**src/rtl/alu_arbiter_ctrl.sv**
```systemverilog
`default_nettype none
// ============================================================================
// Module   : alu_arbiter_ctrl
// Purpose  : Two-requester round-robin front end for a set of ALU units.
//            Accepts one command, issues it to a single unit for one cycle,
//            waits up to three cycles for the unit flag (else flags a
//            timeout), then holds the response until the consumer takes it.
// Revision : 1.0 - initial release
// ============================================================================
module alu_arbiter_ctrl #(
  parameter int IN_DATA_WIDTH = 16,
  parameter int OUT_WIDTH     = 16
) (
  input  logic                       CLK,
  input  logic                       rst,
  input  logic [1:0]                 REQ_VALID,
  input  logic [2*IN_DATA_WIDTH-1:0] REQ_A,
  input  logic [2*IN_DATA_WIDTH-1:0] REQ_B,
  input  logic [7:0]                 REQ_FUN,
  output logic [1:0]                 REQ_READY,
  output logic [IN_DATA_WIDTH-1:0]   A,
  output logic [IN_DATA_WIDTH-1:0]   B,
  output logic [1:0]                 ALU_FUN,
  output logic                       ARITH_Enable,
  output logic                       LOGIC_Enable,
  output logic                       CMP_Enable,
  output logic                       SHIFT_Enable,
  input  logic [OUT_WIDTH-1:0]       ALU_OUT,
  input  logic                       UNIT_FLAG,
  output logic                       RSP_VALID,
  input  logic                       RSP_READY,
  output logic                       RSP_ID,
  output logic [OUT_WIDTH-1:0]       RSP_DATA,
  output logic                       RSP_ERR,
  output logic                       BUSY
);

  typedef enum logic [1:0] {
    S_IDLE  = 2'd0,
    S_ISSUE = 2'd1,
    S_WAIT  = 2'd2,
    S_RESP  = 2'd3
  } state_t;

  // Number of flag-less WAIT cycles before a timeout, minus one.
  localparam logic [1:0] C_WAIT_LAST = 2'd2;

  state_t                     state_q, state_d;
  logic                       last_gnt_q, last_gnt_d;
  logic [IN_DATA_WIDTH-1:0]   a_q, a_d;
  logic [IN_DATA_WIDTH-1:0]   b_q, b_d;
  logic [3:0]                 fun_q, fun_d;
  logic                       id_q, id_d;
  logic [OUT_WIDTH-1:0]       data_q, data_d;
  logic                       err_q, err_d;
  logic [1:0]                 cnt_q, cnt_d;

  logic                       gnt;
  logic                       accept;

  // Round-robin pick: on contention the requester that did not win last time
  // goes next; otherwise whichever requester is valid.
  always_comb begin
    gnt = (&REQ_VALID) ? ~last_gnt_q : ~REQ_VALID[0];
    // Ready is withheld while reset is asserted so nothing is accepted then.
    REQ_READY = {2{rst && (state_q == S_IDLE)}} & REQ_VALID
              & (gnt ? 2'b10 : 2'b01);
    accept    = |REQ_READY;
  end

  // State register and datapath registers, cleared asynchronously.
  always_ff @(posedge CLK or negedge rst) begin
    if (!rst) begin
      state_q    <= S_IDLE;
      last_gnt_q <= 1'b1;
      a_q        <= '0;
      b_q        <= '0;
      fun_q      <= '0;
      id_q       <= 1'b0;
      data_q     <= '0;
      err_q      <= 1'b0;
      cnt_q      <= '0;
    end else begin
      state_q    <= state_d;
      last_gnt_q <= last_gnt_d;
      a_q        <= a_d;
      b_q        <= b_d;
      fun_q      <= fun_d;
      id_q       <= id_d;
      data_q     <= data_d;
      err_q      <= err_d;
      cnt_q      <= cnt_d;
    end
  end

  // Next-state logic: capture on accept, one issue cycle, bounded wait, hold.
  always_comb begin
    state_d    = state_q;
    last_gnt_d = last_gnt_q;
    a_d        = a_q;
    b_d        = b_q;
    fun_d      = fun_q;
    id_d       = id_q;
    data_d     = data_q;
    err_d      = err_q;
    cnt_d      = cnt_q;
    case (state_q)
      S_IDLE: begin
        if (accept) begin
          a_d     = gnt ? REQ_A[2*IN_DATA_WIDTH-1:IN_DATA_WIDTH]
                        : REQ_A[IN_DATA_WIDTH-1:0];
          b_d     = gnt ? REQ_B[2*IN_DATA_WIDTH-1:IN_DATA_WIDTH]
                        : REQ_B[IN_DATA_WIDTH-1:0];
          fun_d   = gnt ? REQ_FUN[7:4] : REQ_FUN[3:0];
          id_d    = gnt;
          state_d = S_ISSUE;
        end
      end
      S_ISSUE: begin
        cnt_d   = '0;
        state_d = S_WAIT;
      end
      S_WAIT: begin
        if (UNIT_FLAG) begin
          data_d  = ALU_OUT;
          err_d   = 1'b0;
          state_d = S_RESP;
        end else if (cnt_q == C_WAIT_LAST) begin
          data_d  = '0;
          err_d   = 1'b1;
          state_d = S_RESP;
        end else begin
          cnt_d = cnt_q + 2'd1;
        end
      end
      S_RESP: begin
        if (RSP_READY) begin
          last_gnt_d = id_q;
          state_d    = S_IDLE;
        end
      end
      default: state_d = S_IDLE;
    endcase
  end

  // Unit enables: exactly one, and only during the issue cycle.
  always_comb begin
    ARITH_Enable = 1'b0;
    LOGIC_Enable = 1'b0;
    CMP_Enable   = 1'b0;
    SHIFT_Enable = 1'b0;
    if (state_q == S_ISSUE) begin
      case (fun_q[3:2])
        2'b00:   ARITH_Enable = 1'b1;
        2'b01:   LOGIC_Enable = 1'b1;
        2'b10:   CMP_Enable   = 1'b1;
        default: SHIFT_Enable = 1'b1;
      endcase
    end
  end

  assign A         = a_q;
  assign B         = b_q;
  assign ALU_FUN   = fun_q[1:0];
  assign RSP_VALID = (state_q == S_RESP);
  assign RSP_ID    = id_q;
  assign RSP_DATA  = data_q;
  assign RSP_ERR   = err_q;
  assign BUSY      = (state_q != S_IDLE);

endmodule
`default_nettype wire

```
**config.mk**
```make
export PLATFORM = ihp-sg13g2
export DESIGN_NAME = alu_arbiter_ctrl
export DESIGN_NICKNAME = d
export VERILOG_FILES = /design/src/rtl/alu_arbiter_ctrl.sv
export SDC_FILE = /design/constraint.sdc
export NUM_CORES = 1
export LEC_CHECK = 0
export ABC_AREA = 1
export BUFFER_PORTS_ARGS = -buffer_cell sg13g2_buf_2
export CELL_PAD_IN_SITES_DETAIL_PLACEMENT = 0
export CELL_PAD_IN_SITES_GLOBAL_PLACEMENT = 1
export CORE_MARGIN = 35
export CORE_UTILIZATION = 39
export DETAILED_ROUTE_END_ITERATION = 7
export PLACE_DENSITY_LB_ADDON = 0.1
export SLEW_MARGIN = 30
export SYNTH_ARGS = -nofsm -noshare
export SYNTH_HDL_FRONTEND = slang
export SYNTH_SLANG_ARGS = --single-unit
```
**constraint.sdc**
```tcl
create_clock -name CLK -period 2.4 [get_ports CLK]
set_input_delay 0.24 -clock CLK [delete_from_list [all_inputs] [get_ports CLK]]
set_output_delay 0.24 -clock CLK [all_outputs]
set_load 0.01 [all_outputs]
```
==> Yosys cells after proc, flatten, opt, wreduce, memory -nomap -nowiden <==
Index checks and enable logic that the tools add are counted.
{ "totals": {"ff_bits": 59, "latch_bits": 0, "ramBits": 0, "rom_bits": 0, "in_bits": 94, "out_inout_bits": 60, "wordCells": 64, "n_memories": 0} }
{ "classes": {"addsub": 1, "mul": 0, "div_mod_pow": 0, "magnitude_cmp": 0, "n_eq_ne": 11, "n_shift": 0, "muxes": 25, "n_bitwise": 4, "n_reduce_logical": 14} }
{ "ops": {"columns": ["operator", "n"], "rows": [
  ["16-bit 2-to-1 mux", 4],
  ["2-bit 2-to-1 mux", 7],
  ["1-bit 2-to-1 mux", 11],
  ["2-bit == test (second input constant)", 4],
  ["2-bit case mux with 4 select lines", 1],
  ["2-bit AND reduction", 4],
  ["2-bit inequality test (second input constant)", 3],
  ["3-bit AND reduction", 2],
  ["2-bit nonzero test", 3],
  ["2-bit AND", 2],
  ["2-bit by 1-bit == test with 1-bit output (second input constant)", 2],
  ["2-bit zero test", 2],
  ["4-bit 2-to-1 mux", 1],
  ["2-bit case mux with 2 select lines", 1],
  ["3-bit inequality test (second input constant)", 1],
  ["3-bit OR reduction", 1],
  ["2-bit by 1-bit adder with 2-bit output (second input constant)", 1],
  ["2-bit by 1-bit inequality test with 1-bit output (second input constant)", 1],
  ["1-bit inverter", 2],
  ["2-bit OR reduction", 1],
  ["1-bit logical AND", 1]
]} }

==> Depth between registers and ports, before layout <==
Gate-level depths: netlist of the first run.
{ "logic_depth": {"word_depth": 7, "depth_mapped": 9, "depth_no_buf": 6} }

==> Worst setup path after synthesis of the first run <==
No wires, ideal clock.
{ "synth_timing": {"kind": "register -> output", "start": "register state_q[0]", "end": "output port REQ_READY[1]", "arrival_time_ns": 0.768, "required_ns": 2.160, "slack_ns": 1.392, "path_stages_with_launch": 6, "path_buffers": 2, "path_cell_list": "dfrbpq_1 > nor2_1 > nand3_1 > buf_2 > buf_1 > nor2_1"} }
{ "synth_between": {"elab_chain_cells": 4} }
{ "synth_rtl": {"columns": ["element", "line_no", "rtl"], "rows": [
  ["start: declaration", "48", "state_t state_q, state_d;"],
  ["start signal: assignment", "84", "state_q <= state_d;"],
  ["2-bit zero test", "66", "REQ_READY = {2{rst && (state_q == S_IDLE)}} & REQ_VALID"],
  ["1-bit logical AND", "66", null],
  ["2-bit AND", "66", null],
  ["2-bit AND", "67", "& (gnt ? 2'b10 : 2'b01);"],
  ["end: declaration", "20", "output logic [1:0] REQ_READY,"]
]} }
No other way between the ends.

==> Worst setup path after layout of the first run <==
{ "layout_timing": {"start": "register state_q[0]", "end": "output port REQ_READY[0]"} }
Same word-level chain as after synthesis.

==> metrics, run 1 <==
Fin Hold WS 0.07628 ns; Setup crit end kind output port; diode count 0; core area 14170 um2; critical path's largest stage delay 0.22 ns; Leak 451.8 nW; fin util 53.01%; Int Power 3.002 mW; layout cell share with drive strength beyond 1 29.53%; post-CTS setup buffer count 0; count leader, synth nand2_1; TritonCTS buffer count 17; number of I/O pins 154; XOR/XNOR Fraction of Synth Area 0%; largest family of logic cells by synthesized area simple AND/OR/NAND/NOR gates; clock share of power 19.4%; skew final 0.008995 ns; post-CTS sizing 0; Clock Sinks 59; Crit Path Class reg -> out; fin nets 687; setup tns final 0 ns; Synth cell types 19; Slew @ Worst Pin 0.2859 ns; Root Driver buf_4; Metal4 wire length 48 um; first-pass GRT wire length 25130 um; Area Growth Syn to Fin 31.21%; CP max-delay cell dfrbpq_1; Max Clk Rate 664.2 MHz; # rows 31; Post-synth top flop dfrbpq_1; worst-path fanout max 8; Simple-Gate Fraction of Synth Area 36.60%; final setup fails 0; H-tree depth 4; Initial Util 40.40%; Slew Limit Fails 0; Routed WL 17210 um; Syn Inst Count 406; post-synthesis net count 500; multiplexer share of the synthesized area 0%; Avg WL per Cell 28.87 um; Yosys warnings 1; number of tapcells 0; min Tclk post-route 1.506 ns; failing checks max-fanout violations; crit path cell chain nor3_1, nand2_1, buf_1, inv_1, buf_2; IO Port Bufs 153; via-per-instance ratio 5.151; routed via count 3070; DRT iter0 DRCs 128; CTS max path bufs 2; final hold vios 0; Worst EP arrival 1.27 ns; ANT nets after route 0; top cell types by occurrence after synthesis 156 x nand2_1, 90 x nand3_1, 59 x dfrbpq_1; total power 4.132 mW; CP Launch Type flip-flop; Synth area leader dfrbpq_1; number of global-route vias before repair 3368; Sw Ratio 27.33%; #FFs+latches synth 59; Reg clk slew, reported paths 0.03 ns; sequential area share after synthesis 50.48%; unrepaired setup endpoints after global routing no; outcome complete, but fails checks; area fraction in compound gates after synthesis 3.739%; worst hold-check path type in -> reg; die area 36550 um2; Synth top area share 50.48%; post-synthesis cell area 5726 um2; Slew Limit Headroom 88.60%; Total GRT Usage 6.368%; Comb pwr share 28.6%; hold bufs inserted after CTS 0; router iterations before antenna repair 4; top post-synthesis cells by area dfrbpq_1 50%, nand2_1 20%, nand3_1 14%; HPWL after detailed placement 14470 um; GRT overflow 0; worst path required time 2.16 ns; Die H 191.2 um; largest net degree at the start of global routing 17; DRC 0; crit share post-route 62.74%; synthesized area per cell 14.10 um2; initial antenna violation count 0; number of max-cap violations 0; clock latency on the worst-skew pair 0.33 ns; Metal2 Wirelength 9295 um; Metal3 routed WL 7861 um; CTS tree done; max-fanout violation count 1; Die W 191.2 um; Power Density 549.9 nW/um2; Crit path max-delay family buffers and inverters; Worst Path Buf+Inv 3; gpl congestion 0.5643; Max VDD drop 9.795 mV; Sequential Power Share 52.0%; switching power total 1.129 mW
-- final timing paths --
| path | start | end | slack, ns | depth (start not counted) |
|---|---|---|---|---|
| hold / removal | ALU_OUT[9] | RSP_DATA[9] | 0.08 | 3 |
| max in group asynchronous | rst | B[7] | 1.33 | 5 |
| min in group asynchronous | rst | RSP_DATA[1] | 0.14 | 1 |
| setup / recovery | state_q[0] | REQ_READY[0] | 0.89 | 5 |
| setup reg to reg | state_q[0] | B[7] | 1.06 | 7 |
| hold reg to reg | B[14] | B[14] | 0.30 | 2 |
-- per-layer routing --
| metal | part of all wire [%] | global-route usage [%] | vias up |
|---|---|---|---|
| Metal1 | - | - | 1724 |
| Metal2 | 54 | 15.43 | 1330 |
| Metal3 | 46 | 10.52 | 16 |
| Metal4 | 0.28 | 0 | 0 |
| Metal5 | 0 | 0 | - |
-- per-stage QoR --
stage,cells,cell area [um2],setup slack (ns)
floorplan,406,5726,1.392
global route,596,7513,0.7447
CTS,596,7513,0.8649
detailed placement,574,7094,0.8029
finish,596,7513,0.8943
global placement,574,7094,0.9277
-- power by group through the flow --
stage | Sequential (mW) | Combinational, mW | Clock (mW)
2_1_floorplan | 2.22 | 0.568 | 0
3_3_place_gp | 2.15 | 1.22 | 0
3_5_place_dp | 2.17 | 1.22 | 0
4_1_cts | 2.15 | 1.23 | 0.816
5_1_grt | 2.19 | 1.35 | 0.860
6_report | 2.15 | 1.18 | 0.801
-- kinds of logic after synthesis --
family,Yosys count
and+or+nand+nor,262
buffers and inverters,62
AOI/OAI and AO/OA,23
DFF,59
-- sequential cells by signal, summed over array words and instances (netlist names) --
| register | count |
|---|---|
| RSP_ERR | 1 |
| fun_q | 4 |
| RSP_DATA | 16 |
| A | 16 |
| RSP_ID | 1 |
| cnt_q | 2 |
| B | 16 |
| state_q | 2 |
| last_gnt_q | 1 |
-- layout by cell type, fill, tap and decap left out --
master	count
inv_2	2
inv_1	35
buf_2	154
dfrbpq_1	59
nand2_1	156
nor2_1	5
a21oi_1	5
nand2_2	1
nor2_2	1
nand3_1	90
buf_4	1
buf_8	16
nand4_1	2
a21oi_2	1
nand3b_1	1
o21ai_1	17
buf_1	44
nor3_1	5
nand2b_1	1
-- worst reg2reg max path: cells and delay by family (launching register included) --
| kind | cells | stage delay, ns |
|---|---|---|
| buffers and inverters | 3 | 0.51 |
| and+or+nand+nor | 4 | 0.48 |
| DFF | 1 | 0.22 |
-- area by class of cell --
cell class	instances	area [um2]
clock inverter	5	27.22
sequential	59	2890
fill	874	6661
inverter	32	177.8
multi-input combinational	285	2310
timing repair buffer	198	1716
clock buffer	17	391.9
No activity file was read; power rests on OpenSTA's default activity.
==> run 2: changes to the inputs <==
Settings changed: CORE_UTILIZATION 39 to 36.
Clock period 2.4 ns to 1.5 ns, I/O delays scaled along.
==> run 2 against run 1 <==
The run still ends with max-fanout violations unresolved. Sequential power up 60%. Largest cell class unchanged. Critical path depth unchanged. Power up 61%. Design area up 4.7%. Clock skew down 0.0041 ns. Combinational power up 65%. Setup slack worse by 0.71 ns. Clock power up 60%. Global-route usage down 0.057 points. Hold slack worse by 0.048 ns. Non-clock buffer count up 27. Critical endpoint is now REQ_READY[1]. Critical path type unchanged. Clock-buffer cell count unchanged. Largest power group unchanged.
==> metrics, run 2 (synthesis results as in run 1) <==
HPWL after detailed placement 15100 um (+4.3%); IO Port Bufs 153 (unchanged); fin nets 714 (+3.9%); Power Density 848.4 nW/um2 (+54%); fin util 51.69% (-1.3 points); GRT overflow 0 (unchanged); via-per-instance ratio 5.231 (+1.6%); initial antenna violation count 0 (unchanged); setup tns final 0 ns (unchanged); number of max-cap violations 0 (unchanged); crit share post-route 87.78%; hold bufs inserted after CTS 15 (+15); CP Launch Type flip-flop; Root Driver buf_4; Setup crit end kind output port; failing checks max-fanout violations; worst path required time 1.35 ns (-0.81 ns); number of tapcells 0 (unchanged); Fin Hold WS 0.02789 ns (-0.04838 ns); diode count 0 (unchanged); Leak 503.7 nW (+11%); final worst slack 0.1833 ns (-0.7110 ns); layout cell share with drive strength beyond 1 29.05% (-0.48 points); final instance area 7864 um2 (+4.7%); final non-filler cell total 623 (+4.5%); total power 6.671 mW (+61%); Die W 196.1 um (+2.6%); most common cell after layout, fill and taps aside buf_2; unrepaired setup endpoints after global routing no; area post-placement 7183 um2 (+1.3%); GRT Max-Usage Layer Metal2; Worst EP arrival 1.17 ns (-0.10 ns); # rows 32 (+3.2%); DRT iter0 DRCs 132 (+3.1%); CTS tree done; ANT nets after route 0 (unchanged); number of I/O pins 154 (unchanged); Routed WL 18170 um (+5.6%); Crit Path Class reg -> out; Filler cells 922 (+5.5%); Slew Limit Fails 0 (unchanged); number of global-route vias before repair 3669 (+8.9%); gpl congestion 0.5776 (+2.4%); GR Util Metal4 0% (unchanged); H-tree depth 4 (unchanged); core area 15210 um2 (+7.3%); GRT Metal3 Usage 10.99% (+0.47 points); first-pass GRT wire length 26520 um (+5.6%); final hold vios 0 (unchanged); Clock Sinks 59 (unchanged); placed insts 585 (+1.9%); Die H 196.1 um (+2.6%); TritonCTS buffer count 17 (unchanged); router iterations before antenna repair 4 (unchanged); final setup fails 0 (unchanged); Reg clk slew, reported paths 0.03 ns (about the same); Avg WL per Cell 29.17 um (+1.1%); Metal2 Use GR 14.55% (-0.88 points); largest net degree at the start of global routing 17 (unchanged); min Tclk post-route 1.317 ns; Max VDD drop 11.74 mV (+20%); routed via count 3259 (+6.2%); Initial Util 37.64% (-2.8 points); worst-path fanout max 7 (-1); max-fanout violation count 1 (unchanged); Slew @ Worst Pin 0.3983 ns (+0.1124 ns); die area 38460 um2 (+5.2%); Max Clk Rate 759.5 MHz; most frequent cells in the layout 159 x buf_2, 156 x nand2_1, 90 x nand3_1; post-CTS sizing 0 (unchanged); Slew Limit Headroom 84.12% (-4.5 points); CTS max path bufs 2 (unchanged); Total GRT Usage 6.311% (-0.057 points); DRC 0 (unchanged); skew final 0.004861 ns (-0.004134 ns); post-CTS setup buffer count 0 (unchanged); Area Growth Syn to Fin 37.33%; clock latency on the worst-skew pair 0.33 ns (about the same); worst hold-check path type in -> reg; outcome complete, but fails checks; Post-Place Worst Slack 0.2712 ns (-0.5317 ns)
-- run 2: final cells by class --
| type | count | area (um2) | share of cell area [%] |
|---|---|---|---|
| Clock inverter | 5 | 27.22 | 0.3461 |
| Timing Repair Buffer | 225 | 2067 | 26.28 |
| Clock buffer | 17 | 391.9 | 4.984 |
| Sequential cell | 59 | 2890 | 36.76 |
| Inverter | 32 | 177.8 | 2.261 |
| Multi-Input combinational cell | 285 | 2310 | 29.37 |
-- run 2: report_power, final --
group          total, mW  switching (mW)  internal [mW]
logic               1.95            1.09          0.851
registers           3.45           0.267           3.18
clock network       1.28           0.465          0.812
total               6.67            1.83           4.84
-- run 2: worst max-delay path, stage by stage, from the launching register on --
cell	delay, ns
dfrbpq_1	0.23
nor2_1	0.15
nand3_1	0.13
buf_1	0.16
nor2_1	0.08
buf_2	0.10
-- run 2: worst paths after layout --
path,start,to,slack [ns],depth (start not counted)
worst max-delay path,state_q[0],REQ_READY[1],0.18,5
worst min-delay path,UNIT_FLAG,RSP_DATA[5],0.03,3
worst max register to register,state_q[0],B[8],0.28,6
worst min register to register,B[12],B[12],0.30,2
max in group asynchronous,rst,RSP_DATA[1],0.73,4
min in group asynchronous,rst,A[4],0.07,1
-- run 2: layer usage --
layer / routed length (um) / part of all wire, %
Metal2: 9336 / 51
Metal4: 88 / 0.48
Metal3: 8749 / 48
Metal5: 0 / 0
